$ cat src/rtl/sort_bitplane_buffer_pkg.sv
// Shared constants and state encoding for the sort bitplane buffer.
//   ELEMENT_NUM      : elements per batch (power of 2)
//   DATA_WIDTH       : bits per element
//   LOG2_ELEMENT_NUM : element index width
//   LOG2_DATA_WIDTH  : bit-column address width
//   state_t          : LOAD -> SORT -> DONE -> LOAD
package sort_bitplane_buffer_pkg;

  localparam int unsigned ELEMENT_NUM      = 16;
  localparam int unsigned DATA_WIDTH       = 8;
  localparam int unsigned LOG2_ELEMENT_NUM = 4;
  localparam int unsigned LOG2_DATA_WIDTH  = 3;

  typedef enum logic [1:0] {
    LOAD = 2'd0,
    SORT = 2'd1,
    DONE = 2'd2
  } state_t;

endpackage

$ cat src/rtl/sort_bitplane_buffer_if.sv
// Bus between the element buffer and its environment (loader + sorting engine).
//   Load side   : in_valid, in_data  -> buffer ; in_ready -> loader
//   Engine side : bit_addr, SM_valid, LE_Addr -> buffer ; flag, bit_data, eng_clr -> engine
//   Result side : out_valid, out_data, out_addr, done -> consumer
//   master : environment view (drives inputs, observes results)
//   slave  : buffer view
interface sort_bitplane_buffer_if;
  import sort_bitplane_buffer_pkg::*;

  logic                        in_valid;
  logic [DATA_WIDTH-1:0]       in_data;
  logic                        in_ready;
  logic                        flag;
  logic [LOG2_DATA_WIDTH-1:0]  bit_addr;
  logic [ELEMENT_NUM-1:0]      bit_data;
  logic                        SM_valid;
  logic [LOG2_ELEMENT_NUM-1:0] LE_Addr;
  logic                        out_valid;
  logic [DATA_WIDTH-1:0]       out_data;
  logic [LOG2_ELEMENT_NUM-1:0] out_addr;
  logic                        done;
  logic                        eng_clr;

  modport master (
    output in_valid, in_data, bit_addr, SM_valid, LE_Addr,
    input  in_ready, flag, bit_data, out_valid, out_data, out_addr, done, eng_clr
  );

  modport slave (
    input  in_valid, in_data, bit_addr, SM_valid, LE_Addr,
    output in_ready, flag, bit_data, out_valid, out_data, out_addr, done, eng_clr
  );

endinterface

$ cat src/rtl/sort_bitplane_buffer_bitplane_mux.sv
// Combinational bit-column selector.
//   i_mem_flat : all elements, element j at [j*DATA_WIDTH +: DATA_WIDTH]
//   i_bit_addr : selected bit column
//   o_bit_data : o_bit_data[j] = element j, bit i_bit_addr; zero when out of range
module bitplane_mux
  import sort_bitplane_buffer_pkg::*;
(
  input  logic [ELEMENT_NUM*DATA_WIDTH-1:0] i_mem_flat,
  input  logic [LOG2_DATA_WIDTH-1:0]        i_bit_addr,
  output logic [ELEMENT_NUM-1:0]            o_bit_data
);

  // Matching only in-range columns leaves out-of-range addresses at zero.
  always_comb begin
    o_bit_data = '0;
    for (int unsigned b = 0; b < DATA_WIDTH; b++) begin
      if (i_bit_addr == LOG2_DATA_WIDTH'(b)) begin
        for (int unsigned j = 0; j < ELEMENT_NUM; j++) begin
          o_bit_data[j] = i_mem_flat[j*DATA_WIDTH + b];
        end
      end
    end
  end

endmodule

$ cat src/rtl/sort_bitplane_buffer.sv
// Element store wrapped around the bit-serial sorting engine.
//   clk, rst : rising-edge clock, asynchronous active-high reset
//   bus      : slave side of sort_bitplane_buffer_if
// LOAD accepts ELEMENT_NUM words, SORT serves bit columns and returns the stored
// word for each engine index, DONE pulses done/eng_clr for one cycle.
module sort_bitplane_buffer
  import sort_bitplane_buffer_pkg::*;
(
  input  logic                 clk,
  input  logic                 rst,
  sort_bitplane_buffer_if.slave bus
);

  state_t                        r_state;
  state_t                        w_next_state;
  logic [DATA_WIDTH-1:0]         r_mem [ELEMENT_NUM];
  logic [LOG2_ELEMENT_NUM-1:0]   r_wr_cnt;
  logic [LOG2_ELEMENT_NUM:0]     r_rd_cnt;
  logic                          r_flag;
  logic                          r_in_ready;
  logic                          r_out_valid;
  logic [DATA_WIDTH-1:0]         r_out_data;
  logic [LOG2_ELEMENT_NUM-1:0]   r_out_addr;
  logic                          r_done;
  logic                          r_eng_clr;

  logic                          w_accept;
  logic                          w_emit;
  logic                          w_last_wr;
  logic                          w_last_rd;
  logic                          w_flag_d;
  logic                          w_in_ready_d;
  logic                          w_done_d;
  logic [ELEMENT_NUM*DATA_WIDTH-1:0] w_mem_flat;
  logic [ELEMENT_NUM-1:0]        w_bit_data;

  assign w_accept  = (r_state == LOAD) && bus.in_valid && r_in_ready;
  assign w_emit    = (r_state == SORT) && bus.SM_valid;
  assign w_last_wr = (r_wr_cnt == LOG2_ELEMENT_NUM'(ELEMENT_NUM - 1));
  assign w_last_rd = (r_rd_cnt == (LOG2_ELEMENT_NUM + 1)'(ELEMENT_NUM - 1));

  always_ff @(posedge clk or posedge rst) begin
    if (rst) begin
      r_state <= LOAD;
    end else begin
      r_state <= w_next_state;
    end
  end

  // Registered status outputs are loaded from the next state so they always
  // describe the state the FSM is currently in.
  always_comb begin
    w_next_state = r_state;
    unique case (r_state)
      LOAD:    if (w_accept && w_last_wr) w_next_state = SORT;
      SORT:    if (w_emit && w_last_rd)   w_next_state = DONE;
      DONE:    w_next_state = LOAD;
      default: w_next_state = LOAD;
    endcase
    w_flag_d     = (w_next_state != SORT);
    w_in_ready_d = (w_next_state == LOAD);
    w_done_d     = (w_next_state == DONE);
  end

  always_ff @(posedge clk or posedge rst) begin
    if (rst) begin
      for (int unsigned i = 0; i < ELEMENT_NUM; i++) begin
        r_mem[i] <= '0;
      end
      r_wr_cnt    <= '0;
      r_rd_cnt    <= '0;
      r_flag      <= 1'b1;
      r_in_ready  <= 1'b1;
      r_out_valid <= 1'b0;
      r_out_data  <= '0;
      r_out_addr  <= '0;
      r_done      <= 1'b0;
      r_eng_clr   <= 1'b0;
    end else begin
      if (w_accept) begin
        r_mem[r_wr_cnt] <= bus.in_data;
        r_wr_cnt        <= w_last_wr ? '0 : r_wr_cnt + 1'b1;
      end

      r_out_valid <= w_emit;
      if (w_emit) begin
        r_out_data <= r_mem[bus.LE_Addr];
        r_out_addr <= bus.LE_Addr;
        r_rd_cnt   <= r_rd_cnt + 1'b1;
      end
      if (r_state == DONE) begin
        r_rd_cnt <= '0;
      end

      r_flag     <= w_flag_d;
      r_in_ready <= w_in_ready_d;
      r_done     <= w_done_d;
      r_eng_clr  <= w_done_d;
    end
  end

  always_comb begin
    w_mem_flat = '0;
    for (int unsigned i = 0; i < ELEMENT_NUM; i++) begin
      w_mem_flat[i*DATA_WIDTH +: DATA_WIDTH] = r_mem[i];
    end
  end

  bitplane_mux u_bitplane_mux (
    .i_mem_flat (w_mem_flat),
    .i_bit_addr (bus.bit_addr),
    .o_bit_data (w_bit_data)
  );

  assign bus.bit_data  = w_bit_data;
  assign bus.flag      = r_flag;
  assign bus.in_ready  = r_in_ready;
  assign bus.out_valid = r_out_valid;
  assign bus.out_data  = r_out_data;
  assign bus.out_addr  = r_out_addr;
  assign bus.done      = r_done;
  assign bus.eng_clr   = r_eng_clr;

endmodule
$ cat src/flat_wrapper.sv
// flat-port wrapper written by rule: the top's interface ports become plain ports
module sort_bitplane_buffer_flat import sort_bitplane_buffer_pkg::*;
  (clk, rst, bus_in_valid, bus_in_data, bus_bit_addr, bus_SM_valid, bus_LE_Addr, bus_in_ready, bus_flag, bus_bit_data, bus_out_valid, bus_out_data, bus_out_addr, bus_done, bus_eng_clr);
  sort_bitplane_buffer_if bus_i ();
  input  logic clk;
  input  logic rst;
  input wire logic [$bits(bus_i.in_valid)-1:0] bus_in_valid;
  input wire logic [$bits(bus_i.in_data)-1:0] bus_in_data;
  input wire logic [$bits(bus_i.bit_addr)-1:0] bus_bit_addr;
  input wire logic [$bits(bus_i.SM_valid)-1:0] bus_SM_valid;
  input wire logic [$bits(bus_i.LE_Addr)-1:0] bus_LE_Addr;
  output wire logic [$bits(bus_i.in_ready)-1:0] bus_in_ready;
  output wire logic [$bits(bus_i.flag)-1:0] bus_flag;
  output wire logic [$bits(bus_i.bit_data)-1:0] bus_bit_data;
  output wire logic [$bits(bus_i.out_valid)-1:0] bus_out_valid;
  output wire logic [$bits(bus_i.out_data)-1:0] bus_out_data;
  output wire logic [$bits(bus_i.out_addr)-1:0] bus_out_addr;
  output wire logic [$bits(bus_i.done)-1:0] bus_done;
  output wire logic [$bits(bus_i.eng_clr)-1:0] bus_eng_clr;
  assign bus_i.in_valid = bus_in_valid;
  assign bus_i.in_data = bus_in_data;
  assign bus_i.bit_addr = bus_bit_addr;
  assign bus_i.SM_valid = bus_SM_valid;
  assign bus_i.LE_Addr = bus_LE_Addr;
  assign bus_in_ready = bus_i.in_ready;
  assign bus_flag = bus_i.flag;
  assign bus_bit_data = bus_i.bit_data;
  assign bus_out_valid = bus_i.out_valid;
  assign bus_out_data = bus_i.out_data;
  assign bus_out_addr = bus_i.out_addr;
  assign bus_done = bus_i.done;
  assign bus_eng_clr = bus_i.eng_clr;
  sort_bitplane_buffer u_core (.clk(clk), .rst(rst), .bus(bus_i));
endmodule
$ cat config.mk
export PLATFORM = asap7
export DESIGN_NAME = sort_bitplane_buffer_flat
export DESIGN_NICKNAME = d
export VERILOG_FILES = /design/src/rtl/sort_bitplane_buffer_pkg.sv /design/src/rtl/sort_bitplane_buffer_if.sv /design/src/rtl/sort_bitplane_buffer_bitplane_mux.sv /design/src/rtl/sort_bitplane_buffer.sv /design/src/flat_wrapper.sv
export SDC_FILE = /design/constraint.sdc
export NUM_CORES = 1
export LEC_CHECK = 0
export BUFFER_PORTS_ARGS = -buffer_cell BUFx4_ASAP7_75t_R
export CORE_ASPECT_RATIO = 1.4
export CORE_UTILIZATION = 50
export CORNER = WC
export DETAILED_ROUTE_END_ITERATION = 10
export MAX_ROUTING_LAYER = M5
export PLACE_DENSITY_LB_ADDON = 0.25
export SKIP_LAST_GASP = 1
export SYNTH_ARGS = -nofsm -noshare
export SYNTH_HDL_FRONTEND = slang
export SYNTH_SLANG_ARGS = --single-unit
export TNS_END_PERCENT = 5
$ cat constraint.sdc
# times in ps, capacitances in fF
create_clock -name clk -period 1640 [get_ports clk]
set_clock_uncertainty 10 [all_clocks]
set_input_delay 328 -clock clk [delete_from_list [all_inputs] [get_ports clk]]
set_output_delay 328 -clock clk [all_outputs]
set_load 2 [all_outputs]
* Word level (Yosys, flattened, before mapping)
Index checks and enable logic that the tools add are counted.
** Operators by class
- Add/subtract/negate cells :: 2
- Magnitude comparators :: 3
- Eq/ne operators :: 13
- Mux-type cells :: 20
- Bitwise gates (word level) :: 2
- Reductions and logical operators :: 10
** Operators by type and width (number)
- bitwise mux 128 bit :: 1
- 2-to-1 mux 16 bit :: 8
- binary-select mux 8 bit (select 4 bit) :: 1
- demux 8 bit (select 4 bit) :: 1
- 2-to-1 mux 8 bit :: 3
- == test 3 bit (second input constant) :: 4
- greater-or-equal comparator 5 bit (second input constant) :: 2
- 2-to-1 mux 5 bit :: 2
- NOT 4 -> 5 bit :: 2
- == test 3 x 2 -> 1 bit (second input constant) :: 2
- logical AND 1 bit :: 6
- adder 5 x 1 -> 5 bit (second input constant) :: 1
- == test 5 x 4 -> 1 bit (second input constant) :: 1
- less-than comparator 5 x 1 -> 1 bit (second input constant) :: 1
- adder 4 x 1 -> 4 bit (second input constant) :: 1
- == test 2 bit (second input constant) :: 2
- == test 4 bit (second input constant) :: 1
- zero test 2 bit :: 2
- 2-to-1 mux 2 bit :: 2
- 2-to-1 mux 4 bit :: 1
- case mux 2 bit (2 select lines) :: 1
- == test 3 x 1 -> 1 bit (second input constant) :: 1
- zero test 3 bit :: 1
- == test 2 x 1 -> 1 bit (second input constant) :: 1
- 2 further kinds :: 2
** Storage, ports and cells
- Register bits :: 155
- Bits of input ports :: 19
- Output and inout bits :: 33
- Logic and storage cells :: 75

* Depth between registers and ports, before layout
Gate-level depths: netlist of the first run.
- Depth in word-level cells :: 9
- Depth in mapped cells :: 8
- Mapped depth without buffers :: 6

* By module
From an unflattened synthesis of the first run, not the netlist that was laid out.
** Unflattened totals
- Cells, all modules :: 1062
- Area total of the unflattened synthesis :: 139.633 um^2
** By module, submodules not included
- sort_bitplane_buffer :: instances 1, cells an instance 887, area each 122.355 um^2, seq. area each 58.378 um^2
- bitplane_mux :: instances 1, cells an instance 175, area each 17.277 um^2, seq. area each 0.000 um^2

* Least setup slack after synthesis of the first run
OpenSTA, ideal clock, no wires.
- Path type :: in2out
- From :: input bus_bit_addr[2]
- To :: output bus_bit_data[0]
- Arrival time :: 581.2 ps
- Data required time :: 1302.0 ps
- Slack :: 720.8 ps
- Cell stages on the path :: 6
- Path buffers :: 1
- Cell sequence :: INVx1 > OR3x1 > BUFx2 > OA222x2 > INVx1 > OR3x1
** Between the ends
- Cells in the longest elaborated chain, start to end :: 9
- Elaborated cells on any way between the ends :: 16
- Classes of those cells :: eq/ne: 7; mux: 8; reduce/logical: 1
** Ends and longest elaborated chain
- from (decl) :: line flat_wrapper.sv:9 : input wire logic [$bits(bus_i.bit_addr)-1:0] bus_bit_addr;
- zero test 3 bit :: line sort_bitplane_buffer_bitplane_mux.sv:17 : if (i_bit_addr == LOG2_DATA_WIDTH'(b)) begin
- 2-to-1 mux 16 bit (7 in a row) :: line sort_bitplane_buffer_bitplane_mux.sv:17
- 2-to-1 mux 16 bit (*) :: line sort_bitplane_buffer_bitplane_mux.sv:17
- to (decl) :: line flat_wrapper.sv:14 : output wire logic [$bits(bus_i.bit_data)-1:0] bus_bit_data;
Every way passes the cells marked *; elsewhere a longest branch is shown, timed or not.

* Final worst setup path of the first run
- From :: input bus_bit_addr[2]
- To :: output bus_bit_data[14]
The elaborated chain is that of the path after synthesis.

==> impl_metrics.tcl, run 1 <==
set metrics [dict create \
    post_route_cells_drive_above_1_share 0.316 \
    grt_pass1_wl_mm 4.95 \
    pre_cts_slack_ps 489 \
    vias 9758 \
    critPathMaxFanout 14 \
    wire_per_inst_um 2.69 \
    ys_ff_latch 154 \
    place_congestion 0.682 \
    cts_max_path_buffers 2 \
    maxCapViolCount 0 \
    finalCritPeriodShare 0.708 \
    ctsHtreeMaxLevel 4 \
    wl_mm 3.34 \
    die_width_um 15.7 \
    start_util 0.510 \
    final_util 0.568 \
    combPwrFrac 0.286 \
    finish.net_count 1108 \
    num_rows 70 \
    seqPwrFrac 0.392 \
    wl_m4_um 357 \
    synth_top_area_share 0.445 \
    power_density_nw_per_um2 1670 \
    hpwlAfterDp_mm 2.29 \
    tightest_slew_ps 250 \
    pin_count 52 \
    synth.area.top_cells "DFFASRHQNx1 45%, NAND2x1 12%, OA21x2 11%, OA211x2 4.9%, AO21x1 4.5%" \
    cts_tree "built" \
    grt_util_all_layers 0.158 \
    core_region_area_um2 257 \
    p_sw_frac 0.331 \
    dr.first_iter.drc_count 322 \
    slew_violations 0 \
    yosysWarnings 1 \
    dieHeight_um 21.2 \
    dieArea_um2 332 \
    grt-ovfl-total 0 \
    top_layer "M5" \
    cts_resized 0 \
    first_global_vias 8490 \
    synthDistinctLibCells 36 \
    diodes 0 \
    hold_class "register to register" \
    synth_top_area_cell "DFFASRHQNx1" \
    clkTransAtPathRegs_ps 25 \
    synth_area_um2 131 \
    io_buffers 51 \
    firstDrtPassIters 5 \
    end_kind "primary output" \
    cts_sinks 154 \
    setup_tns_ps 0 \
    grt_max_degree 75 \
    cts-buffers-inserted 17 \
    status "finished clean" \
    power_frac_clock 0.322 \
    synth_flop_cell "DFFASRHQNx1" \
    p_int_w 0.000161 \
    ant_nets 0 \
    rsz0062_at_grt "false" \
    synth-async-reset-ratio 1.00 \
    cts_hold_buf 0 \
    finalSetupViolations 0 \
    post-cts-setup-buffers 0 \
    route.m3.wl_mm 1.82 \
    critPathRequiredTime_ps 1302 \
    crit_type "primary input to primary output" \
    synth_seq_area_share 0.445 \
    crit_arrival_ps 822 \
    m2_length_mm 1.08 \
    clock_latency_ps 128 \
    leakage_nw 1560 \
    syn-mean-instance-area_um2 0.141 \
    max_slew_margin 0.220 \
    fmax_mhz 862 \
    cp-start-kind "primary input" \
    vdd.ir_drop.worst_uv 690 \
    area_growth_pct 11.5 \
    vias_per_cell 7.86 \
    fin_ws_ps 480 \
    power.switching_w 0.0000805 \
    synthCells 927 \
    min_period_ps 1160 \
    drc 0 \
    final_hold_viol_count 0 \
    root_buffer "BUFx4" \
]
==> layout by cell type (no fill, tap or decap), types with 3 or more instances in the layout <==
cell / netlist / final
OR3x1: 35 / 35
OA211x2: 55 / 55
INVx2: 4 / 4
XNOR2x2: 3 / 3
OR2x2: 8 / 8
INVx1: 90 / 89
OAI22x1: 31 / 31
AO33x2: 3 / 3
DFFASRHQNx1: 154 / 154
OA222x2: 13 / 13
OA21x2: 137 / 137
OR4x1: 12 / 12
NAND2x1: 179 / 179
BUFx10: 0 / 19
NOR2x1: 7 / 7
BUFx2: 41 / 10
AND3x1: 4 / 4
TIEHIx1: 1 / 154
AO21x1: 68 / 68
OAI21x1: 6 / 6
INVx3: 1 / 6
OA22x2: 8 / 8
BUFx4: 0 / 52
AND2x2: 16 / 16
INVx4: 0 / 3
AO32x1: 9 / 9
==> area by class of cell <==
cell class / instances / area, um^2
fill: 1355 / 111
multi-input combinational: 605 / 61.6
sequential: 154 / 58.4
tie: 154 / 6.74
timing repair buffer: 62 / 6.07
inverter: 95 / 4.29
clock buffer: 22 / 4.23
tap: 140 / 4.08
clock inverter: 9 / 0.744
==> final timing paths <==
path / to / depth (start not counted) / slack (ps) / start
worst max-delay path: bus_bit_data[14] / 8 / 480 / bus_bit_addr[2]
worst min-delay path: u_core.r_rd_cnt[4] / 1 / 76 / u_core.r_rd_cnt[4]
worst max register to register: u_core.r_mem[68] / 6 / 1059 / u_core.r_state[0]
worst min register to register: u_core.r_rd_cnt[4] / 1 / 76 / u_core.r_rd_cnt[4]
max in group asynchronous: u_core.r_mem[50] / 3 / 1147 / rst
min in group asynchronous: u_core.r_mem[23] / 2 / 239 / rst
==> flip-flops by register name, summed over array words and instances, names as in the netlist <==
name,count
u_core.r_mem,128
u_core.bus.out_data,8
u_core.r_rd_cnt,5
u_core.bus.out_addr,4
u_core.r_wr_cnt,4
u_core.bus.done,1
u_core.bus.flag,1
u_core.bus.in_ready,1
u_core.bus.out_valid,1
u_core.r_state,1
==> layer usage <==
layer,global-route usage,up-vias
M4,0.0237,77
M6,-,0
M1,-,3364
M7,-,-
M3,0.269,732
M2,0.267,5585
M5,0.0278,0
==> synth_stat cells (13+ instances only) <==
| cell type | n |
|---|---|
| BUFx2 | 41 |
| OR3x1 | 35 |
| INVx1 | 90 |
| OAI22x1 | 31 |
| OA211x2 | 55 |
| DFFASRHQNx1 | 154 |
| AO21x1 | 68 |
| OA222x2 | 13 |
| AND2x2 | 16 |
| BUFx3 | 18 |
| NAND2x1 | 179 |
| OA21x2 | 137 |
==> cell families (layout without fill, tap and decap cells) <==
| family | Yosys count | count (layout) | share of synthesized area |
|---|---|---|---|
| flops | 154 | 154 | 0.445 |
| buf+inv | 167 | 188 | 0.0845 |
| compound gates | 331 | 331 | 0.280 |
| simple gates | 271 | 271 | 0.187 |
| other cells | 1 | 154 | 0.000334 |
| xor+xnor | 3 | 3 | 0.00367 |
==> per-stage QoR <==
step / hold slack [ps] / total power (W) / area [um^2] / cells
global route: 76.9 / 0.000250 / 146 / 1241
detailed placement: 74.9 / 0.000167 / 141 / 1210
floorplan: 69.9 / 0.000153 / 138 / 1080
CTS: 75.9 / 0.000244 / 146 / 1241
finish: 75.9 / 0.000243 / 146 / 1241
global placement: 73.4 / 0.000166 / 141 / 1210
==> worst max-delay path, stage by stage <==
cell and delay [ps]:
BUFx4 47, INVx1 82, OR3x1 111, BUFx2 83, OA222x2 63, INVx1 14
OR3x1 44, BUFx4 44
==> power groups by stage <==
stage	Combinational, W	Clock (W)	Sequential (W)
2_1_floorplan	0.0000583	0	0.0000944
3_3_place_gp	0.0000691	0	0.0000968
3_5_place_dp	0.0000696	0	0.0000969
4_1_cts	0.0000697	0.0000785	0.0000954
5_1_grt	0.0000729	0.0000811	0.0000962
6_report	0.0000697	0.0000783	0.0000954
No activity file was read; power rests on OpenSTA's default activity.
==> run 2: changes to the inputs <==
ABC_AREA = 1   (was default)
clock period = 1120 ps   (was 1640 ps; I/O delays follow)
==> run 2 against run 1 <==
Via count increased by 17%. Total power rose to 2.8 times the previous value. Register-to-register slack got worse by 560 ps. Flip-flop and latch count did not move. Critical endpoint is now bus_bit_data[4]. Sequential power rose by 120%. Critical path type unchanged. Worst setup slack worse by 230 ps. Highest routed layer unchanged.
==> impl_metrics.tcl, run 2 <==
set metrics [dict create \
    status "finished clean" \
    synthDistinctLibCells 37 \
    grt-ovfl-total 0 \
    area_growth_pct 9.37 \
    clkTransAtPathRegs_ps 20 \
    diodes 0 \
    die_width_um 17.3 \
    clock_latency_ps 117 \
    io_buffers 51 \
    post-cts-setup-buffers 0 \
    ys_ff_latch 154 \
    pin_count 52 \
    cp-start-kind "primary input" \
    end_kind "primary output" \
    synth-async-reset-ratio 1.00 \
    cts_max_path_buffers 2 \
    synth.area.top_cells "DFFASRHQNx1 36%, NAND2x1 14%, OAI21x1 7.4%, NAND3x1 6.6%, NAND2x2 5.8%" \
    final_common_cell "NAND2x1" \
    fin_ws_ps 246 \
    syn-mean-instance-area_um2 0.132 \
    fill_cells 1810 \
    dr.first_iter.drc_count 211 \
    core_region_area_um2 326 \
    synth_area_um2 164 \
    grt_use_m3 0.261 \
    max_slew_margin 0.130 \
    final_cell_count_no_fill 1560 \
    leakage_nw 1690 \
    ant_nets 0 \
    synth_flop_cell "DFFASRHQNx1" \
    start_util 0.504 \
    maxCapViolCount 0 \
    final_hold_viol_count 0 \
    grt_pass1_wl_mm 5.87 \
    synth_xor_xnor_area_share 0.000976 \
    pre_cts_slack_ps 251 \
    synth_top_area_share 0.355 \
    place_congestion 0.632 \
    cts_hold_buf 0 \
    min_period_ps 874 \
    finish.net_count 1408 \
    grt_util_all_layers 0.154 \
    wire_per_inst_um 2.51 \
    layout_common_cells "255 x NAND2x1, 166 x INVx1, 154 x DFFASRHQNx1, 154 x TIEHIx1, 104 x OAI21x1" \
    post-synth-top-count-cell "NAND2x1" \
    synthCells 1242 \
    fmax_mhz 1140 \
    setup_tns_ps 0 \
    ctsHtreeMaxLevel 4 \
    largest_reg_flops 128 \
    synth_seq_area_share 0.355 \
    synth_adder_area_share 0 \
    cts_resized 0 \
    tightest_slew_ps 278 \
    slew_violations 0 \
    finalSetupViolations 0 \
    drc 0 \
    synth-compound-area-share 0.190 \
    firstDrtPassIters 4 \
    vias_per_cell 7.34 \
    vdd.ir_drop.worst_uv 2260 \
    total_power_w 0.000681 \
    first_global_vias 10000 \
    hold_class "register to register" \
    finalCritPeriodShare 0.780 \
    place_inst 1528 \
    post_route_cells_drive_above_1_share 0.169 \
    synth_comb_area_leader "simple AND/OR/NAND/NOR gates" \
    vias 11400 \
    num_rows 79 \
    m4_usage 0.0182 \
    crit_type "primary input to primary output" \
    synth_top_area_cell "DFFASRHQNx1" \
    cts_tree "built" \
    root_buffer "BUFx8" \
    critPathRequiredTime_ps 886 \
    synthTopCellsByCount "255 x NAND2x1, 167 x INVx1, 154 x DFFASRHQNx1, 104 x OAI21x1, 73 x AO21x1" \
    top_register "u_core.r_mem" \
    cts-buffers-inserted 17 \
    hpwlAfterDp_mm 2.68 \
    power_density_nw_per_um2 3790 \
    grt_max_degree 74 \
    wl_mm 3.91 \
    grtUsagem2 0.264 \
    dieHeight_um 23.4 \
    cts_sinks 154 \
    crit_arrival_ps 640 \
    grt-busiest-layer "M2" \
    yosysWarnings 1 \
    critPathMaxFanout 13 \
    rsz0062_at_grt "false" \
    synth-simple-area-share 0.344 \
    dieArea_um2 406 \
]
==> run 2: changes by cell type in the layout (fill, tap and decap cells not counted), moves of 27 or more <==
| cell | before | now |
|---|---|---|
| OA21x2 | 137 | 38 |
| OAI21x1 | 6 | 104 |
| INVx1 | 89 | 166 |
| NAND2x1 | 179 | 255 |
| NAND3x1 | 1 | 68 |
| NAND2x2 | 2 | 65 |
| OA211x2 | 55 | 0 |
| AOI21x1 | 0 | 47 |
| NOR2x1 | 7 | 52 |
| OR3x1 | 35 | 1 |
| OAI22x1 | 31 | 1 |
| AND4x1 | 1 | 28 |
==> run 2: layout make-up <==
| cell class | count | area (um^2) | area share |
|---|---|---|---|
| Tap cell | 158 | 4.61 | 0.0256 |
| Timing Repair Buffer | 70 | 6.66 | 0.0371 |
| Clock inverter | 14 | 1.62 | 0.00901 |
| Sequential cell | 154 | 58.4 | 0.325 |
| Inverter | 180 | 8.22 | 0.0458 |
| Tie cell | 154 | 6.74 | 0.0375 |
| Multi-Input combinational cell | 812 | 87.9 | 0.489 |
| Clock buffer | 18 | 5.51 | 0.0307 |
==> run 2: cell families (layout without fill, tap and decap cells) <==
family	count (synthesis)	count (layout)
simple gates	528	528
compound gates	283	283
buf+inv	275	282
flops	154	154
other cells	1	154
xor+xnor	1	1
==> run 2: metrics by stage <==
step | utilization | hold WS [ps] | instance area, um^2
after floorplan | - | 70.6 | 171
after global placement | 0.529 | 72.7 | 173
after detailed placement | 0.529 | 74.7 | 173
after CTS | 0.551 | 74.5 | 180
after global routing | 0.551 | 77.6 | 180
final | 0.551 | 75.1 | 180
==> run 2: path summary, 6_finish.rpt <==
kind	slack, ps	start	to	depth (start not counted)
worst max-delay path	246	bus_bit_addr[1]	bus_bit_data[4]	8
worst min-delay path	75	u_core.r_rd_cnt[3]	u_core.r_rd_cnt[3]	1
worst max register to register	498	u_core.r_wr_cnt[0]	u_core.r_mem[111]	6
worst min register to register	75	u_core.r_rd_cnt[3]	u_core.r_rd_cnt[3]	1
max in group asynchronous	727	rst	u_core.r_mem[14]	3
min in group asynchronous	147	rst	u_core.r_mem[75]	2
==> run 2: per-layer routing <==
layer	part of all wire	vias to the layer above	wire [um]
M2	0.34	6532	1320
M5	0.021	0	82
M7	0	-	0
M4	0.095	59	373
M3	0.55	756	2130
M1	-	4102	-
M6	0	0	0
==> run 2: worst max-delay path, stage by stage <==
cell and delay [ps]:
BUFx4 39, INVx1 27, AND3x1 144, BUFx2 84
AOI22x1 22, AND3x1 35, NAND2x1 20, BUFx4 41
==> run 2: power breakdown <==
group / switching, W / total [W] / internal [W] / leakage, nW
combinational: 0.000207 / 0.000319 / 0.000111 / 1230
clock: 0.0000629 / 0.000152 / 0.0000889 / 145
sequential: 0.0000249 / 0.000210 / 0.000185 / 319
total: 0.000295 / 0.000681 / 0.000384 / 1690
